File: config.mk
export PLATFORM = asap7
export DESIGN_NAME = sprite_rom_engine
export DESIGN_NICKNAME = d
export VERILOG_FILES = /design/src/rtl/sprite_rom_engine.sv
export SDC_FILE = /design/constraint.sdc
export NUM_CORES = 1
export LEC_CHECK = 0
export BUFFER_PORTS_ARGS = -buffer_cell BUFx2_ASAP7_75t_R
export CAP_MARGIN = 20
export CORE_UTILIZATION = 40
export CORNER = TC
export CTS_CLUSTER_DIAMETER = 40
export DETAILED_ROUTE_END_ITERATION = 7
export GPL_TIMING_DRIVEN = 1
export HOLD_SLACK_MARGIN = 3.0
export PLACE_DENSITY = 0.64
export SLEW_MARGIN = 10
export SYNTH_ARGS = -nofsm -noshare
export SYNTH_HDL_FRONTEND = slang
export SYNTH_SLANG_ARGS = --single-unit
export TNS_END_PERCENT = 10
File: constraint.sdc
# times in ps, capacitances in fF
create_clock -name clk -period 580 [get_ports clk]
set_input_delay 116 -clock clk [delete_from_list [all_inputs] [get_ports clk]]
set_output_delay 116 -clock clk [all_outputs]
set_load 0.5 [all_outputs]
File: src/rtl/sprite_rom_engine.sv
// Sprite renderer: frame-latched position/orientation, animated sprite select,
// and a two-stage pipeline from pixel coordinates to a registered "sprite on" flag.
module sprite_rom_engine #(
    parameter int SIZE        = 16,
    parameter int NUM_SPRITES = 4,
    parameter int SCALE_LOG2  = 0,
    parameter int COORD_W     = 10,
    parameter int ANIM_DIV    = 8
) (
    input  logic               clk,
    input  logic               rst_n,
    input  logic               pix_en,
    input  logic [COORD_W-1:0] pix_x,
    input  logic [COORD_W-1:0] pix_y,
    input  logic               frame_start,
    input  logic [COORD_W-1:0] spr_x,
    input  logic [COORD_W-1:0] spr_y,
    input  logic [1:0]         sprite_sel,
    input  logic               flip_h,
    input  logic               flip_v,
    input  logic               anim_en,
    output logic               pix_valid,
    output logic               pix_on,
    output logic [1:0]         cur_sprite
);

    localparam int IDX_W = $clog2(SIZE);
    localparam int CNT_W = (ANIM_DIV > 1) ? $clog2(ANIM_DIV) : 1;
    localparam logic [COORD_W:0]  BOX      = (COORD_W+1)'(SIZE << SCALE_LOG2);
    localparam logic [1:0]        LAST_SPR = 2'(NUM_SPRITES - 1);
    localparam logic [CNT_W-1:0]  LAST_CNT = CNT_W'(ANIM_DIV - 1);

    function automatic logic [7:0] rom8(input logic [1:0] spr, input logic [2:0] r);
        rom8 = 8'hFF;
        case (spr)
            2'd0: case (r)
                3'd0, 3'd7: rom8 = 8'h3C;
                3'd1, 3'd6: rom8 = 8'h7E;
                default:    rom8 = 8'hFF;
            endcase
            2'd1: case (r)
                3'd0, 3'd7: rom8 = 8'h24;
                3'd1, 3'd6: rom8 = 8'h66;
                3'd2, 3'd5: rom8 = 8'hE7;
                default:    rom8 = 8'h00;
            endcase
            2'd2:    rom8 = (r == 3'd0 || r == 3'd7) ? 8'hFF : 8'h81;
            default: rom8 = 8'hFF;
        endcase
    endfunction

    function automatic logic [15:0] rom16(input logic [1:0] spr, input logic [3:0] r);
        rom16 = 16'hFFFF;
        case (spr)
            2'd0: case (r)
                4'd0, 4'd15:      rom16 = 16'h07E0;
                4'd1, 4'd2, 4'd14: rom16 = 16'h0FF0;
                4'd3, 4'd13:      rom16 = 16'h1FF8;
                4'd4, 4'd12:      rom16 = 16'h3FFC;
                4'd5, 4'd11:      rom16 = 16'h7FFE;
                default:          rom16 = 16'hFFFF;
            endcase
            // 8x8 slotted ball with every bit doubled in both axes
            2'd1: case (r)
                4'd0, 4'd1, 4'd14, 4'd15:  rom16 = 16'h0C30;
                4'd2, 4'd3, 4'd12, 4'd13:  rom16 = 16'h3C3C;
                4'd4, 4'd5, 4'd10, 4'd11:  rom16 = 16'hFC3F;
                default:                   rom16 = 16'h0000;
            endcase
            2'd2:    rom16 = (r == 4'd0 || r == 4'd15) ? 16'hFFFF : 16'h8001;
            default: rom16 = 16'hFFFF;
        endcase
    endfunction

    logic [COORD_W-1:0] sh_x, sh_y;
    logic               sh_fh, sh_fv;
    logic [CNT_W-1:0]   anim_cnt;
    logic [1:0]         sel_mod;

    assign sel_mod = 2'({1'b0, sprite_sel} % 3'(NUM_SPRITES));

    // cur_sprite doubles as the frame-latched copy of sprite_sel.
    // NOTE: sequential state always uses non-blocking (<=) so every register
    // samples pre-edge values and simulation matches the synthesized flops.
    always_ff @(posedge clk or negedge rst_n) begin
        if (!rst_n) begin
            sh_x       <= '0;
            sh_y       <= '0;
            sh_fh      <= 1'b0;
            sh_fv      <= 1'b0;
            anim_cnt   <= '0;
            cur_sprite <= '0;
        end else begin
            if (frame_start) begin
                sh_x  <= spr_x;
                sh_y  <= spr_y;
                sh_fh <= flip_h;
                sh_fv <= flip_v;
            end
            if (!anim_en) begin
                anim_cnt <= '0;
                if (frame_start) cur_sprite <= sel_mod;
            end else if (frame_start) begin
                if (anim_cnt == LAST_CNT) begin
                    anim_cnt   <= '0;
                    cur_sprite <= (cur_sprite == LAST_SPR) ? 2'd0 : cur_sprite + 2'd1;
                end else begin
                    anim_cnt <= anim_cnt + 1'b1;
                end
            end
        end
    end

    // Extra sign bit keeps pixels left/above the origin from aliasing inside.
    logic [COORD_W:0] dx, dy;
    logic             inside_c;
    logic [IDX_W-1:0] col_c, row_c;

    assign dx = {1'b0, pix_x} - {1'b0, sh_x};
    assign dy = {1'b0, pix_y} - {1'b0, sh_y};

    // NOTE: every always_comb output gets a default first so no path can infer a latch.
    always_comb begin
        inside_c = !dx[COORD_W] && !dy[COORD_W] && (dx < BOX) && (dy < BOX);
        col_c    = IDX_W'(dx >> SCALE_LOG2);
        row_c    = IDX_W'(dy >> SCALE_LOG2);
        if (sh_fh) col_c = IDX_W'(SIZE - 1) - col_c;
        if (sh_fv) row_c = IDX_W'(SIZE - 1) - row_c;
    end

    logic             s1_en, s1_inside;
    logic [IDX_W-1:0] s1_col, s1_row;
    logic [1:0]       s1_sprite;

    always_ff @(posedge clk or negedge rst_n) begin
        if (!rst_n) begin
            s1_en     <= 1'b0;
            s1_inside <= 1'b0;
            s1_col    <= '0;
            s1_row    <= '0;
            s1_sprite <= '0;
        end else begin
            s1_en     <= pix_en;
            s1_inside <= inside_c;
            s1_col    <= col_c;
            s1_row    <= row_c;
            s1_sprite <= cur_sprite;
        end
    end

    logic [15:0] rom_word;
    logic [3:0]  bit_idx;

    // MSB of each ROM row is the leftmost column.
    always_comb begin
        rom_word = 16'h0000;
        if (SIZE == 16) rom_word      = rom16(s1_sprite, 4'(s1_row));
        else            rom_word[7:0] = rom8(s1_sprite, 3'(s1_row));
        bit_idx = 4'(SIZE - 1) - 4'(s1_col);
    end

    always_ff @(posedge clk or negedge rst_n) begin
        if (!rst_n) begin
            pix_valid <= 1'b0;
            pix_on    <= 1'b0;
        end else begin
            pix_valid <= s1_en;
            pix_on    <= s1_en & s1_inside & rom_word[bit_idx];
        end
    end

endmodule

# --- Yosys cells after proc, flatten, opt, wreduce, memory -nomap -nowiden ---
# Memory sizes are Yosys's and may differ from the RTL's.
# Cells that the tools add are included.
word_totals:
  regBits: 41
  inputBits: 49
  wordCells: 57
  output_inout_bits: 4
  n_memories: 2
  romBits: 352
classes:
  reduce_logical: 9
  eq_ne: 7
  n_lt_le_gt_ge: 3
  n_addsub: 7
  bitwise_logic: 2
  mux: 14
mem_list:
  columns: ["name", "words", "word_bits", "rd", "rd_ports_with_merged_regs", "write_ports", "line", "rtl"]
  rows:
  - ["(no name shown)", 16, 12, 1, 0, 0, "64", "2'd1: case (r)"]
  - ["(no name shown)", 16, 10, 1, 0, 0, "55", "2'd0: case (r)"]
op_table:
  columns: ["cell", "n"]
  rows:
  - ["$pmux 16 s3", 1]
  - ["$lt 11x5->1 const B", 2]
  - ["$sub 10x10->11", 2]
  - ["$mux 15", 1]
  - ["$sub 4x4->4 const A", 3]
  - ["$mux 2", 5]
  - ["$mux 3", 3]
  - ["$mux 4", 2]
  - ["$lt 4x5->1 const B", 1]
  - ["$bmux 1 s4", 1]
  - ["$eq 2x2->1 const B", 2]
  - ["$eq 4x4->1 const B", 1]
  - ["$logic_not 4->1", 1]
  - ["$add 3x1->3 const B", 1]
  - ["$eq 3x3->1 const B", 1]
  - ["$logic_and 1x1->1", 3]
  - ["$add 2x1->2 const B", 1]
  - ["$and 1x1->1", 2]
  - ["$eq 2x1->1 const B", 1]
  - ["$logic_not 1->1", 2]
  - ["$logic_not 2->1", 1]
  - ["$ne 2x1->1 const B", 1]
  - ["$ne 2x2->1 const B", 1]
  - ["$reduce_and 2->1", 1]
  - ["2 further kinds", 2]

# --- Logic depth before layout (Yosys ltp) ---
# Gate-level depths: netlist of run 1.
depth:
  depth_word: 7
  ltp_mapped: 10
  depth_no_buf: 10

# --- Worst setup path before layout of run 1 ---
# OpenSTA, ideal clock, no wires.
synth_timing:
  kind: "input to register"
  startpoint: "in pix_x[0]"
  endpoint: "reg s1_inside"
  setup_slack_ps: 151.5
  t_required_ps: 558.3
  n_path_buf: 0
  stages: 10
  arrival_time_ps: 406.8
  setup_time_ps: 21.7
  cell_sequence: "OR2x2 FAx1 INVx2 MAJx2 OA21x2 OA211x2 OR4x1 NAND3x1 AND5x1 AND4x2"
synth_via:
  elab_chain_cells: 5
  elab_cells_between_ends: 6
  cone_classes: "1 x add/sub; 1 x order compare; 4 x reduce/logical"
synth_lines:
  columns: ["item", "line", "rtl"]
  rows:
  - ["start, declared", "13", "input logic [COORD_W-1:0] pix_x,"]
  - ["$sub 10x10->11 *", "119", "assign dx = {1'b0, pix_x} - {1'b0, sh_x};"]
  - ["branches (longest 2 deep; another with $lt 11x5->1)", null, null]
  - ["$logic_and 1x1->1 * (2 in a row)", "124", "inside_c = !dx[COORD_W] && !dy[COORD_W] && (dx < BOX) && (dy < BOX);"]
  - ["net inside_c", "116", "logic inside_c;"]
  - ["end signal, assigned", "144", "s1_inside <= inside_c;"]
  - ["end, declared", "131", "logic s1_en, s1_inside;"]
# Mark *: on every way through the listed nets, which the timed path passes.
# A chain may end at the register's enable or synchronous reset.

# --- Worst setup path in the final report of run 1 ---
layout_timing:
  startpoint: "reg sh_x[0]"
  endpoint: "reg s1_inside"
layout_via:
  elab_chain_cells: 5
  elab_cells_between_ends: 6
  cone_classes: "1 x add/sub; 1 x order compare; 4 x reduce/logical"
layout_lines:
  columns: ["item", "line", "rtl"]
  rows:
  - ["start, declared", "75", "logic [COORD_W-1:0] sh_x, sh_y;"]
  - ["start signal, assigned", "95", "sh_x <= spr_x;"]
  - ["$sub 10x10->11 *", "119", null]
  - ["branches (longest 2 deep; another with $lt 11x5->1)", null, null]
  - ["$logic_and 1x1->1 * (2 in a row)", "124", null]
  - ["net inside_c", "116", null]
# Marked as above.

==> flow_metrics.tcl, run 1 <==
set metrics [dict create \
    status "finished, final reports clean" \
    comb_power_share_pct 45.9 \
    clkSinkCount 41 \
    synth_commonest_cells "AO21x1 (43), DFFASRHQNx1 (41), NOR2x1 (23)" \
    end_kind "flop" \
    ys_seq_elements 41 \
    cts_root_buf "BUFx2" \
    switching_share_pct 38.3 \
    nFillCells 589 \
    synth_area_per_cell_um2 0.142 \
    worstHoldPathCells 1 \
    wl_um 816 \
    diodes 0 \
    powerDensity_mw_per_mm2 5240 \
    ys_types 41 \
    min_period_ps 412 \
    async_flop_share_pct 100 \
    required_ps 619 \
    cts-buffers-inserted 5 \
    antenna_left 0 \
    postCtsHoldBufs 0 \
    critPathMaxStageDelay_ps 82 \
    internal_power_w 0.000169 \
    cp_slowest_cell "DFFASRHQNx1" \
    vias_per_cell 6.58 \
    cp_cell_sequence "OR2x2, FAx1, INVx2, MAJx2, OA21x2, OA211x2, OR4x1, NAND3x1, AND5x1, AND4x2" \
    gp_congestion 0.530 \
    area_delta_synth_final_pct 16.4 \
    cap_violations 0 \
    hold_viol 0 \
    dr_wl_m4_um 73 \
    synth_cells 317 \
    ys_top_cells_by_area "DFFASRHQNx1 (35%), AO21x1 (8.4%), XNOR2x2 (7.1%), XOR2x2 (5.4%), NOR2x1 (4.5%)" \
    r2r-start "sh_x[0]" \
    setup_viol 0 \
    clkPwrFrac_pct 16.4 \
    cp_top_family "simple AND/OR/NAND/NOR gates" \
    synthFlopType "DFFASRHQNx1" \
    max_freq_mhz 2430 \
    slew_violations 0 \
    yosysSeqAreaShare_pct 34.6 \
    die_h_um 12.6 \
    ios 53 \
    yosysMostFrequentCell "AO21x1" \
    path_buf_inv 1 \
    yosys.area.top_type "DFFASRHQNx1" \
    grtUsageTotal_pct 6.41 \
    cts-resized-gates 0 \
    overflow 0 \
    synth_top_area_share_pct 34.6 \
    reg2reg_setup_slack_ps 168 \
    rsz0062_at_grt "false" \
    core.rowCount 38 \
    leakage_nw 32.8 \
    tightest_slew_ps 185 \
    fin_ws_ps 168 \
    wl_per_cell_um 1.69 \
    place_ws_ps 120 \
    finClkSkew_ps 6.07 \
    synth_warnings 1 \
    hold_slack_ps 51.8 \
    grt_pass1_vias 3060 \
    grt_max_degree 43 \
    port_buffers 52 \
    max_slew_margin_pct 42.2 \
    cp_data_arrival_time_ps 450 \
    htreeDepth 2 \
    reg2reg_to "s1_inside" \
    worstHoldStart "s1_en" \
    drive_above_1_share_pct 40.6 \
    drc 0 \
    power.share.sequential_pct 37.7 \
    drt_iter0_markers 39 \
    post-cts-setup-buffer-count 0 \
    ir_drop_mv 1.77 \
    dr.pass1.iters 3 \
    core_area_um2 108 \
    grt_pass1_wl_um 1360 \
    chipWidth_um 12.6 \
    die_area_um2 159 \
    dp_hpwl_um 631 \
    netSwitchingPower_w 0.000105 \
    worstRegToRegCells 10 \
    fin_setup_tns_ps 0 \
    finalCritPeriodShare_pct 71.0 \
    fin_nets 456 \
    wl_m2_um 322 \
    hold_path_end "pix_valid" \
    wl_m3_um 382 \
    cts_tree "done" \
    start_kind "flop" \
    worstSetupPathType "reg -> reg" \
    utilization_pct 48.5 \
    via_count 3171 \
    initial_utilization_pct 41.6 \
    clkLatencyLatePin_ps 55 \
    hold_class "reg -> reg" \
    netlist_area_um2 45.0 \
    clockBufferDepth 2 \
    path_max_fanout 4 \
    path_clk_slew_ps 39 \
]
==> how the worst max path moves through the flow <==
stage	startpoint	endpoint	slack, ps	cells past startpoint
6_report	sh_x[0]	s1_inside	168	10
5_1_grt	sh_x[0]	s1_inside	159	10
4_1_cts	sh_x[0]	s1_inside	169	10
3_5_place_dp	pix_x[0]	s1_inside	120	11
3_3_place_gp	pix_x[0]	s1_inside	121	11
2_1_floorplan	pix_x[0]	s1_inside	151	10
==> per-layer routing <==
metal / vias up / global-route usage [%] / part of all wire [%]
M3: 146 / 12.2 / 47
M7: - / 0 / 0
M4: 32 / 2.64 / 8.9
M2: 1751 / 14.3 / 39
M6: 0 / 0 / 0
M5: 0 / 2.37 / 4.5
M1: 1242 / - / -
==> logic make-up after synthesis <==
family / Yosys count / share of synthesized area [%]
adder cells (fa/ha/maj): 14 / 4.41
buffers and inverters: 34 / 4.70
other: 1 / 0.0973
XOR/XNOR: 38 / 13.7
AND/OR/NAND/NOR: 96 / 20.3
flip-flops: 41 / 34.6
AO/OA/AOI/OAI: 93 / 22.2
==> flip-flops by register name, summed over array words and instances, names as in the netlist, 2 cells and up <==
signal / flops
anim_cnt: 3
cur_sprite: 2
s1_col: 4
s1_row: 4
s1_sprite: 2
sh_x: 10
sh_y: 10
==> worst register-to-register path, stage by stage, from the launching register on <==
cell,delay [ps]
DFFASRHQNx1,82
OR2x2,34
FAx1,33
INVx2,14
MAJx2,33
OA21x2,27
OA211x2,37
OR4x1,43
NAND3x1,18
AND5x1,42
AND4x2,33
==> power groups by stage <==
stage	Sequential [W]	Clock [W]	Combinational, W
after detailed placement	0.000106	0	0.000126
after floorplan	0.0000955	0	0.000120
final	0.000103	0.0000451	0.000126
after global routing	0.000105	0.0000486	0.000132
after CTS	0.000103	0.0000461	0.000126
after global placement	0.000105	0	0.000125
==> layout make-up <==
cell class | count | area, um^2 | share of cell area (%)
Clock buffer | 7 | 0.612 | 1.17
Multi-Input combinational cell | 241 | 27.3 | 52.1
Sequential cell | 41 | 15.5 | 29.7
Tie cell | 41 | 1.79 | 3.43
Inverter | 22 | 0.977 | 1.87
Clock inverter | 1 | 0.0729 | 0.139
Tap cell | 76 | 2.22 | 4.23
Timing Repair Buffer | 53 | 3.88 | 7.41
==> per-stage QoR <==
stage | power (W) | cells | cell area, um^2
after CTS | 0.000275 | 482 | 52.4
after detailed placement | 0.000231 | 474 | 51.7
after floorplan | 0.000215 | 357 | 46.7
after global routing | 0.000286 | 482 | 52.4
after global placement | 0.000230 | 474 | 51.7
final | 0.000274 | 482 | 52.4
==> cell usage in the layout (no fill, tap or decap), types with 2 or more instances in the layout <==
cell type	netlist	routed
AND5x1	3	3
OA21x2	13	13
OA22x2	3	3
OA211x2	13	13
OA31x2	2	2
XOR2x2	15	15
AND4x1	5	5
AOI21x1	5	5
FAx1	2	2
AO21x1	43	43
XNOR2x2	20	20
OR3x1	17	17
AO32x1	2	2
TIEHIx1	1	41
INVx1	21	21
AND3x1	5	5
NAND3x1	2	2
DFFASRHQNx1	41	41
OR4x1	6	6
MAJx2	12	12
AOI211x1	3	3
XNOR2x1	2	2
OR2x2	8	8
NAND2x1	9	9
OAI21x1	5	5
BUFx2	8	58
NOR2x1	23	23
AND2x2	13	13
Power figures use the tool's default switching activity.
==> run 2, diff against run 1 <==
ABC_AREA = 1   (was unset)
PLACE_DENSITY = 0.66   (was 0.64)
clock period = 365 ps   (was 580 ps; I/O delays follow)
==> run 2 against run 1 <==
- register-to-register slack got worse by 120 ps
- highest routed layer unchanged
- synthesized area rose by 7.4%
- clock-buffer cell count grew 1
- via count is 0.91% lower
- utilization decreased by 0.65 points
==> flow_metrics.tcl, run 2 <==
set metrics [dict create \
    yosysSeqAreaShare_pct 32.2 \
    dr.pass1.iters 3 \
    cts_tree "done" \
    max_slew_margin_pct 41.9 \
    die_area_um2 169 \
    powerDensity_mw_per_mm2 7990 \
    grtUsageTotal_pct 6.27 \
    layout_commonest_cell "BUFx2" \
    overflow 0 \
    grt_pass1_vias 3307 \
    slew_violations 0 \
    synth_cells 375 \
    fin_ws_ps 46.4 \
    vias_per_cell 5.71 \
    postCtsHoldBufs 0 \
    startpoint "sh_y[0]" \
    cp_top_family "simple AND/OR/NAND/NOR gates" \
    yosys.area.top_type "DFFASRHQNx1" \
    worstSetupPathType "reg -> reg" \
    antenna_left 0 \
    placed_cells 542 \
    finClkSkew_ps 3.20 \
    post-cts-setup-buffer-count 0 \
    path_buf_inv 2 \
    clkLatencyLatePin_ps 57 \
    wl_m2_um 294 \
    wl_m3_um 396 \
    clockBufferDepth 2 \
    ir_drop_mv 3.55 \
    min_period_ps 319 \
    ys_seq_elements 41 \
    cts-resized-gates 0 \
    fin_nets 520 \
    cp_data_arrival_time_ps 373 \
    end_kind "flop" \
    hold_slack_ps 15.3 \
    status "finished, final reports clean" \
    cts-buffers-inserted 5 \
    worstHoldStart "pix_en" \
    path_clk_slew_ps 23 \
    ys_types 32 \
    synth_warnings 1 \
    final_cells 550 \
    area_delta_synth_final_pct 17.2 \
    core.rowCount 40 \
    ios 53 \
    via_count 3142 \
    synth_commonest_cells "NOR2x1 (54), INVx1 (48), AO21x1 (43)" \
    ys_top_cells_by_area "DFFASRHQNx1 (32%), NOR2x1 (9.8%), XOR2x2 (8.6%), AO21x1 (7.8%), AOI21x1 (6.3%)" \
    htreeDepth 2 \
    wl_um 785 \
    chipWidth_um 13.0 \
    grt_pass1_wl_um 1380 \
    drive_above_1_share_pct 30.0 \
    tightest_slew_ps 186 \
    max_freq_mhz 3140 \
    synthFlopType "DFFASRHQNx1" \
    synth_top_area_share_pct 32.2 \
    clkSinkCount 41 \
    gp_congestion 0.503 \
    diodes 0 \
    drc 0 \
    place_ws_ps 30.7 \
    synth_area_per_cell_um2 0.129 \
    path_max_fanout 3 \
    start_kind "flop" \
    leakage_nw 34.7 \
    drt_iter0_markers 17 \
    fin_setup_tns_ps 0 \
    die_h_um 13.0 \
    cp_cell_sequence "NOR2x1, INVx1, FAx1, INVx1, NAND3x2, AO21x1, AND3x1, NOR2x2, NAND3x1, NOR2x2" \
    grt_max_degree 47 \
    top_layer_used "M5" \
    cap_violations 0 \
    final_cell_mix "BUFx2 (55), NOR2x1 (54), INVx1 (48), AO21x1 (43)" \
    cts_root_buf "BUFx4" \
    finalCritPeriodShare_pct 87.3 \
    critPathMaxStageDelay_ps 75 \
    reg_top3 "sh_x x10, sh_y x10" \
    async_flop_share_pct 100 \
    initial_utilization_pct 40.8 \
    r2r-start "sh_y[0]" \
    required_ps 420 \
    wl_per_cell_um 1.43 \
    dp_hpwl_um 650 \
    port_buffers 52 \
    hold_viol 0 \
    setup_viol 0 \
    cp_slowest_cell "DFFASRHQNx1" \
    netlist_area_um2 48.3 \
    core_area_um2 118 \
    nFillCells 676 \
    hold_class "in -> reg" \
    rsz0062_at_grt "false" \
    dr_wl_m4_um 64 \
    utilization_pct 47.8 \
    yosysMostFrequentCell "NOR2x1" \
]
## run 2: worst reg2reg max path, stage by stage (launching register included)
cell         delay (ps)
DFFASRHQNx1          75
NOR2x1               24
INVx1                16
FAx1                 32
INVx1                31
NAND3x2              29
AO21x1               28
AND3x1               33
NOR2x2               12
NAND3x1              22
NOR2x2               14
## run 2: final cells by class
class | instances | area [um^2] | share of cell area [%]
sequential | 41 | 15.5 | 27.5
tie | 41 | 1.79 | 3.17
multi-input combinational | 276 | 30.0 | 53.0
clock buffer | 8 | 0.729 | 1.29
inverter | 51 | 2.27 | 4.02
tap | 80 | 2.33 | 4.12
timing repair buffer | 53 | 3.94 | 6.96
## run 2: report_power, final
part / switching, W / internal (W) / total [W]
logic: 0.000118 / 0.000103 / 0.000222
clock network: 0.0000428 / 0.0000329 / 0.0000757
registers: 0.0000262 / 0.000128 / 0.000155
total: 0.000187 / 0.000265 / 0.000452
## run 2: cell families after synthesis
group,after synthesis,synth area share [%]
other,1,0.0906
and+or+nand+nor,139,28.3
buffers and inverters,57,5.64
adders and majority gates,3,1.12
DFF,41,32.2
xor gates and xnor gates,32,10.7
AOI/OAI and AO/OA,102,22.0
## run 2: worst paths after layout
path	end	slack [ps]	cells after the start
worst max-delay path	s1_inside	46	10
worst min-delay path	s1_en	15	1
worst max register to register	s1_inside	46	10
worst min register to register	pix_valid	53	1
max in group asynchronous	s1_en	279	1
min in group asynchronous	sh_x[4]	47	1
## run 2: routing by layer
layer,up-vias,track usage [%]
M7,-,0
M6,0,0
M5,0,2.25
M4,32,2.73
M3,119,13.0
M2,1660,12.7
M1,1331,-
## run 2: per-stage QoR
stage / power (W) / instance area, um^2
6_report: 0.000452 / 56.6
5_1_grt: 0.000474 / 56.6
4_1_cts: 0.000457 / 56.6
3_5_place_dp: 0.000381 / 55.9
3_3_place_gp: 0.000378 / 55.9
2_1_floorplan: 0.000349 / 50.1
==> run 3, diff against run 2 <==
ABC_AREA = unset   (was 1)
==> run 3 against run 2 <==
- the run now ends with negative setup slack unresolved
- clock power about the same
- cell count down 7.3%
- clock-buffer cell count down 3
- hold slack better by 6.9 ps
- die area down 5.9%
- combinational power about the same
- worst setup slack worse by 51 ps
- utilization up 3.2 points
- global-route usage up 0.25 points
- maximum frequency down 14%
- final area down 2.7%
- critical path type unchanged
- critical endpoint unchanged
- largest power group unchanged
==> flow_metrics.tcl, run 3 (synthesis results as in run 1) <==
set metrics [dict create \
    status "complete, but fails checks" \
    violations "negative setup slack" \
    grt_pass1_vias 3099 \
    cts_root_buf "BUFx2" \
    p_total_w 0.000456 \
    diodes 0 \
    hold_viol 0 \
    slew_violations 0 \
    core_area_um2 108 \
    worstRegToRegCells 10 \
    powerDensity_mw_per_mm2 8280 \
    fin_setup_tns_ps -4.58 \
    drt_iter0_markers 124 \
    worstHoldPathCells 2 \
    core.rowCount 38 \
    grt_max_degree 43 \
    grtUsageTotal_pct 6.53 \
    rsz0062_at_grt "true" \
    fin_ws_ps -4.58 \
    layout_commonest_cell "BUFx2" \
    dp_hpwl_um 645 \
    hold_class "in -> reg" \
    drive_above_1_share_pct 44.5 \
    cts-buffers-inserted 5 \
    area_delta_synth_final_pct 22.4 \
    dr.pass1.iters 4 \
    wl_per_cell_um 1.60 \
    initial_utilization_pct 41.6 \
    fin_nets 484 \
    required_ps 413 \
    finalCritPeriodShare_pct 101 \
    hold_slack_ps 22.1 \
    overflow 0 \
    min_period_ps 370 \
    grt_pass1_wl_um 1390 \
    ios 53 \
    start_kind "flop" \
    ir_drop_mv 2.75 \
    clockBufferDepth 2 \
    antenna_left 0 \
    final_cell_mix "BUFx2 (58), AO21x1 (43), DFFASRHQNx1 (41), TIEHIx1 (41), BUFx3 (28)" \
    wl_um 818 \
    cts_tree "done" \
    die_area_um2 159 \
    via_count 3231 \
    nFillCells 587 \
    max_freq_mhz 2710 \
    drc 0 \
    clkLatencyLatePin_ps 60 \
    die_h_um 12.6 \
    port_buffers 52 \
    reg_top3 "sh_x x10, sh_y x10" \
    finClkSkew_ps 5.84 \
    path_clk_slew_ps 47 \
    chipWidth_um 12.6 \
    cap_violations 0 \
    worstSetupPathType "reg -> reg" \
    tightest_slew_ps 187 \
    gp_congestion 0.528 \
    max_slew_margin_pct 41.7 \
    end_kind "flop" \
    place_ws_ps -33.2 \
    vias_per_cell 6.34 \
    clkSinkCount 41 \
    htreeDepth 2 \
    setup_viol 1 \
    cp_data_arrival_time_ps 418 \
    path_max_fanout 3 \
    leakage_nw 35.9 \
]
==> run 3: cell count changes in the layout (fill, tap and decap cells not counted), moves of 13 or more <==
cell     before  now
NOR2x1       54   23
BUFx3         0   28
INVx1        48   21
NAND2x1      33    9
AOI21x1      26    5
OAI21x1      21    5
XNOR2x2       4   20
OR3x1         4   17
==> run 3: stage by stage <==
stage	util, %	area (um^2)	cells
CTS	50.9	55.0	509
floorplan	-	46.7	357
global route	51.0	55.1	510
global placement	49.9	53.9	500
detailed placement	49.9	53.9	500
finish	51.0	55.1	510
==> run 3: cell type report <==
class	count	area, um^2	share of cell area [%]
repair buffers	81	6.31	11.5
clock buffers	5	0.365	0.662
well taps	76	2.22	4.03
multi-input cells	241	27.3	49.5
inverters	22	0.977	1.77
tie cells	41	1.79	3.26
flip-flops and latches	41	15.5	28.2
clock inverters	3	0.583	1.06
==> run 3: where the power goes <==
| group | total, W | switching (W) | internal, W |
|---|---|---|---|
| clock | 0.0000758 | 0.0000550 | 0.0000207 |
| combinational | 0.000224 | 0.0000955 | 0.000128 |
| sequential | 0.000157 | 0.0000292 | 0.000128 |
| total | 0.000456 | 0.000180 | 0.000276 |
==> run 3: worst paths after layout <==
path,from,to,slack [ps]
min,pix_en,s1_en,22
min reg2reg,s1_en,pix_valid,46
max reg2reg,sh_x[0],s1_inside,-5
min in group asynchronous,rst_n,sh_x[1],40
max,sh_x[0],s1_inside,-5
max in group asynchronous,rst_n,sh_y[1],282
==> run 3: layer usage <==
layer	track usage, %	vias to the layer above	share of wire (%)	routed length (um)
M6	0	0	0	0
M4	2.59	34	7.5	61
M3	12.9	125	49	402
M7	0	-	0	0
M2	14.4	1773	39	322
M1	-	1299	-	-
M5	2.21	0	3.8	31
==> run 3: timing repair <==
| action | 4_1_cts | 5_1_grt |
|---|---|---|
| hold endpoints to repair | 0 | 1 |
| setup buffers | 1 | 0 |
| setup endpoints to repair | 1 | 1 |
| hold buffers | 0 | 1 |
| resized for setup | 0 | 0 |
| pin swaps | 17 | 0 |
==> run 3: critical path, stage by stage, from the launching register on <==
cell and delay [ps]:
DFFASRHQNx1 68, OR2x2 29, FAx1 30, INVx2 12, MAJx2 29, OA21x2 26, OA211x2 36, OR4x1 38
NAND3x1 14, AND5x1 43, AND4x2 33
